==> config.mk <==
export PLATFORM = ihp-sg13g2
export DESIGN_NAME = cache_control_nway
export DESIGN_NICKNAME = d
export VERILOG_FILES = /design/src/rtl/cache_control_nway.sv
export SDC_FILE = /design/constraint.sdc
export NUM_CORES = 1
export LEC_CHECK = 0
export ABC_AREA = 1
export BUFFER_PORTS_ARGS = -buffer_cell sg13g2_buf_2
export CELL_PAD_IN_SITES_DETAIL_PLACEMENT = 1
export CELL_PAD_IN_SITES_GLOBAL_PLACEMENT = 1
export CORE_UTILIZATION = 24
export DETAILED_ROUTE_END_ITERATION = 7
export PLACE_DENSITY_LB_ADDON = 0.1
export SLEW_MARGIN = 10
export SYNTH_ARGS = -nofsm -noshare
export SYNTH_HDL_FRONTEND = slang
export SYNTH_SLANG_ARGS = --single-unit
==> constraint.sdc <==
create_clock -name clk -period 1 [get_ports clk]
set_input_delay 0.15 -clock clk [delete_from_list [all_inputs] [get_ports clk]]
set_output_delay 0.15 -clock clk [all_outputs]
set_load 0.01 [all_outputs]
==> src/rtl/cache_control_nway.sv <==
// N-way cache controller: hits answer in the request cycle; misses write back a dirty victim, fill, then retry.
// Optional CACHE_CTRL_PERF_EN adds saturating hit/miss/write-back counters; the request is held without mem_resp while pmem is busy.
module cache_control_nway #(
    parameter int S_OFFSET = 5,
    parameter int S_INDEX  = 3,
    parameter int NUM_WAYS = 4,
    localparam int S_TAG   = 32 - S_OFFSET - S_INDEX,
    localparam int WB      = $clog2(NUM_WAYS)
) (
    input  logic                      clk,
    input  logic                      rst_n,
    input  logic [31:0]               address,
    input  logic                      mem_read,
    input  logic                      mem_write,
    input  logic [NUM_WAYS-1:0]       hit_way,
    input  logic [NUM_WAYS-1:0]       valid_way,
    input  logic [NUM_WAYS-1:0]       dirty_way,
    input  logic [NUM_WAYS*S_TAG-1:0] tag_flat,
    input  logic [WB-1:0]             lru_way,
    input  logic                      pmem_resp,
    output logic [WB-1:0]             way_sel,
    output logic                      data_write,
    output logic                      fill_load,
    output logic                      tag_load,
    output logic                      dirty_load,
    output logic                      dirty_in,
    output logic                      lru_load,
    output logic                      pmem_read,
    output logic                      pmem_write,
    output logic [31:0]               pmem_address,
    output logic                      mem_resp,
    output logic [31:0]               perf_hit_count,
    output logic [31:0]               perf_miss_count,
    output logic [31:0]               perf_wb_count
);

    typedef enum logic [1:0] {S_IDLE, S_WB, S_FILL} state_t;

    state_t           r_state;
    state_t           w_next;
    logic [WB-1:0]    r_victim;
    logic [S_TAG-1:0] r_victim_tag;

    logic             w_mem_op;
    logic             w_hit;
    logic [WB-1:0]    w_hit_idx;
    logic [WB-1:0]    w_victim;
    logic             w_has_invalid;
    logic             w_victim_dirty;
    logic [S_TAG-1:0] w_victim_tag;
    logic             w_unused;

    assign w_mem_op       = mem_read | mem_write;
    assign w_hit          = |hit_way;
    assign w_victim_dirty = valid_way[w_victim] & dirty_way[w_victim];
    assign w_victim_tag   = tag_flat[int'(w_victim)*S_TAG +: S_TAG];
    assign w_unused       = ^address[S_OFFSET-1:0];

    // Descending scans leave the lowest-index match in the result.
    always_comb begin
        w_hit_idx     = '0;
        w_victim      = lru_way;
        w_has_invalid = 1'b0;
        for (int i = NUM_WAYS - 1; i >= 0; i--) begin
            if (hit_way[i]) begin
                w_hit_idx = WB'(i);
            end
            if (!valid_way[i]) begin
                w_victim      = WB'(i);
                w_has_invalid = 1'b1;
            end
        end
    end

    always_ff @(posedge clk or negedge rst_n) begin
        if (!rst_n) begin
            r_state      <= S_IDLE;
            r_victim     <= '0;
            r_victim_tag <= '0;
        end else begin
            r_state <= w_next;
            if (r_state == S_IDLE && w_mem_op && !w_hit) begin
                r_victim     <= w_victim;
                r_victim_tag <= w_victim_tag;
            end
        end
    end

    // Outputs are gated by rst_n so an asserted reset silences them without a clock edge.
    always_comb begin
        w_next       = r_state;
        way_sel      = '0;
        data_write   = 1'b0;
        fill_load    = 1'b0;
        tag_load     = 1'b0;
        dirty_load   = 1'b0;
        dirty_in     = 1'b0;
        lru_load     = 1'b0;
        pmem_read    = 1'b0;
        pmem_write   = 1'b0;
        pmem_address = '0;
        mem_resp     = 1'b0;
        if (rst_n) begin
            case (r_state)
                S_IDLE: begin
                    if (w_mem_op && w_hit) begin
                        mem_resp   = 1'b1;
                        way_sel    = w_hit_idx;
                        lru_load   = 1'b1;
                        data_write = mem_write;
                        dirty_load = mem_write;
                        dirty_in   = mem_write;
                    end else if (w_mem_op) begin
                        w_next = (w_victim_dirty && !w_has_invalid) ? S_WB : S_FILL;
                    end
                end
                S_WB: begin
                    pmem_write   = 1'b1;
                    pmem_address = {r_victim_tag, address[S_OFFSET +: S_INDEX], {S_OFFSET{1'b0}}};
                    way_sel      = r_victim;
                    if (pmem_resp) begin
                        dirty_load = 1'b1;
                        w_next     = S_FILL;
                    end
                end
                S_FILL: begin
                    pmem_read    = 1'b1;
                    pmem_address = {address[31:S_OFFSET], {S_OFFSET{1'b0}}};
                    way_sel      = r_victim;
                    if (pmem_resp) begin
                        fill_load = 1'b1;
                        tag_load  = 1'b1;
                        w_next    = S_IDLE;
                    end
                end
                default: w_next = S_IDLE;
            endcase
        end
    end

`ifdef CACHE_CTRL_PERF_EN
    logic [31:0] r_perf_hit;
    logic [31:0] r_perf_miss;
    logic [31:0] r_perf_wb;

    always_ff @(posedge clk or negedge rst_n) begin
        if (!rst_n) begin
            r_perf_hit  <= '0;
            r_perf_miss <= '0;
            r_perf_wb   <= '0;
        end else begin
            if (mem_resp && r_perf_hit != '1) begin
                r_perf_hit <= r_perf_hit + 32'd1;
            end
            if (fill_load && r_perf_miss != '1) begin
                r_perf_miss <= r_perf_miss + 32'd1;
            end
            if (r_state == S_WB && pmem_resp && r_perf_wb != '1) begin
                r_perf_wb <= r_perf_wb + 32'd1;
            end
        end
    end

    assign perf_hit_count  = r_perf_hit;
    assign perf_miss_count = r_perf_miss;
    assign perf_wb_count   = r_perf_wb;
`else
    assign perf_hit_count  = '0;
    assign perf_miss_count = '0;
    assign perf_wb_count   = '0;
`endif

endmodule

==> impl_metrics.tcl <==
set metrics [dict create \
    min_path_type "in2reg" \
    vdd_drop_max_mv 20.7 \
    r2r_setup_slack_ns -0.09 \
    clock-sinks 28 \
    grt_pass1_wl_um 29100 \
    required_ns 0.85 \
    hold_violations 0 \
    critical_path.startpoint_type "flip-flop" \
    timing.final.crit_share_pct 116 \
    cts_tree "done" \
    rsz0062_at_grt "yes" \
    start_util_pct 24.3 \
    io_pins 286 \
    violations "setup timing" \
    cp-endpoint "pmem_address[31]" \
    clockRootBuffer "buf_8" \
    setup_viol 55 \
    dp.cells 747 \
    path_max_fanout 4 \
    port_buffers 179 \
    p_comb_share_pct 37.5 \
    multi_input_area_mm2 0.00286 \
    final_cell_area_mm2 0.00843 \
    power_frac_seq_pct 48.7 \
    synth_seq_cells 28 \
    fin_worst_skew_ns 0.00155 \
    yosysUniqueCellTypes 25 \
    numCtsBuffers 5 \
    die_area_mm2 0.0338 \
    synth_area_mm2 0.00532 \
    syn_to_final_growth_pct 58.5 \
    switching_share_pct 27.9 \
    place_hpwl_um 17600 \
    power.leakage_nw 816 \
    r2r_end "r_victim_tag[20]" \
    cts.clk_slew.worst_paths_ns 0.03 \
    fmax_mhz 858 \
    grt_max_degree 9 \
    htree_levels 2 \
    grt_pass1_vias 3986 \
    synth-seq-area-share_pct 25.8 \
    routed_wl_um 20000 \
    arrival_ns 1.01 \
    worstRegToRegCells 10 \
    hold_buffers 0 \
    clockBufferDepth 2 \
    dr.pass1.iters 4 \
    die_w_um 184 \
    layout_commonest_cell "buf_2" \
    syn_inst 511 \
    regArea_mm2 0.00138 \
    worst_slack_ns -0.165 \
    placementRows 39 \
    final-instance-count-excl-fill 768 \
    wl_metal2_um 10900 \
    maxCapViolCount 0 \
    first_iter_violations 58 \
    clock_latency_ns 0.15 \
    postRouteAntennaNets 0 \
    endpoint_kind "output port" \
    tightest_slew_ns 0.251 \
    route.detailed.drc 0 \
    layout_common_cells "buf_2, tielo, nand2b_1" \
    globalplace.congestion 0.591 \
    postPlaceCellArea_mm2 0.00763 \
    p_int_mw 3.59 \
    hold_depth 4 \
    nWellTaps 0 \
    min-delay-start "tag_flat[17]" \
    grt-ovfl-total 0 \
    via_count 3401 \
    finalMaxSlewViolations 0 \
    p_clk_share_pct 13.8 \
    grtUsageTotal_pct 7.69 \
    fin_nets 914 \
    status "finished, violations left" \
    num-fill-cells 1752 \
    power_mw 4.98 \
    yosys_warnings 1 \
    metal4WireLength_um 42 \
    p_switching_mw 1.39 \
    drive_gt1_share_pct 38.0 \
    crit-reg2reg-launch "r_state[0]" \
    dr_wl_metal3_um 9000 \
    viasPerCell 4.43 \
    drv_fanout 0 \
    synth_area_per_cell_um2 10.4 \
    die_h_um 184 \
    antennaDiodeCount 0 \
    slew_headroom_pct 90.0 \
    path_class "reg2out" \
    wl_per_cell_um 26.0 \
    p_per_area_mw_per_mm2 591 \
    worstSetupStartpoint "r_state[0]" \
    core_mm2 0.0219 \
    antenna_found_initial 0 \
    finalCriticalPeriod_ns 1.16 \
]
-- metal layers --
metal / part of all wire [%] / up-vias / global-route usage (%)
Metal5: 0 / - / 0
Metal4: 0.21 / 0 / 0
Metal2: 55 / 1459 / 18.7
Metal1: - / 1938 / -
Metal3: 45 / 4 / 12.6
-- final cells by class --
cell class | count | share of cell area (%)
tie cells | 101 | 8.70
repair buffers | 273 | 36.2
inverters | 45 | 3.19
clock buffers | 8 | 1.66
multi-input cells | 313 | 33.9
flip-flops and latches | 28 | 16.3
-- timing repair --
action | in CTS | in global routing
endpoints found under the setup margin | 58 | 65
setup buffers | 11 | 10
pin swaps | 23 | 30
gates cloned | 0 | 0
gates resized for setup | 62 | 27
-- synth_stat cells, drive strengths merged --
master | instances | area share, %
nor2 | 11 | 1.7
tielo | 1 | 0.14
o21ai | 40 | 6.8
nand3b | 7 | 1.7
nand2 | 91 | 12
or2 | 1 | 0.17
nor2b | 5 | 0.85
nand2b | 85 | 15
nand3 | 65 | 11
a21oi | 3 | 0.61
inv | 45 | 4.8
nor3 | 3 | 0.65
a21o | 2 | 0.48
buf | 124 | 18
dfrbpq | 28 | 26
-- cell families (layout without fill, tap and decap cells) --
group                  after synthesis  after routing  share of synthesized area (%)
buffers and inverters              169            326                           23.0
other                                1            101                          0.136
DFF                                 28             28                           25.8
and+or+nand+nor                    268            268                           43.2
AOI/OAI and AO/OA                   45             45                           7.91
-- worst max-delay path: stages, from the launching register on --
cell and delay (ns):
dfrbpq_2 0.19, buf_2 0.09, nor3_2 0.12, inv_2 0.06
buf_8 0.09, buf_8 0.07, o21ai_1 0.11, buf_2 0.12
-- power by group through the flow --
| stage | sequential (mW) | clock, mW | combinational (mW) |
|---|---|---|---|
| floorplan | 2.36 | 0 | 0.913 |
| global placement | 2.40 | 0 | 1.56 |
| detailed placement | 2.40 | 0 | 1.60 |
| CTS | 2.43 | 0.710 | 1.78 |
| global route | 2.47 | 0.748 | 2.07 |
| finish | 2.43 | 0.688 | 1.87 |
-- worst min-delay path by stage --
| stage | end | slack [ns] |
|---|---|---|
| 5_1_grt | r_victim_tag[15] | 0.27 |
| 3_5_place_dp | r_victim[0] | 0.29 |
| 4_1_cts | r_victim_tag[17] | 0.25 |
| 6_report | r_victim_tag[17] | 0.26 |
| 2_1_floorplan | r_victim[0] | 0.25 |
| 3_3_place_gp | r_victim[0] | 0.28 |
-- state kept, by name, summed over array words and instances (netlist names) --
| register | flops |
|---|---|
| r_state | 2 |
| r_victim | 2 |
| r_victim_tag | 24 |
-- metrics by stage --
stage | worst slack [ns] | hold slack, ns | setup TNS [ns] | util [%]
2_1_floorplan | -0.00391 | 0.247 | -0.0117 | -
3_3_place_gp | -0.136 | 0.282 | -3.00 | 34.9
3_5_place_dp | -0.297 | 0.286 | -4.64 | 34.9
4_1_cts | -0.190 | 0.254 | -6.25 | 37.5
5_1_grt | -0.238 | 0.267 | -10.55 | 38.6
6_report | -0.165 | 0.261 | -5.70 | 38.6
(Power assumes the default switching activity.)
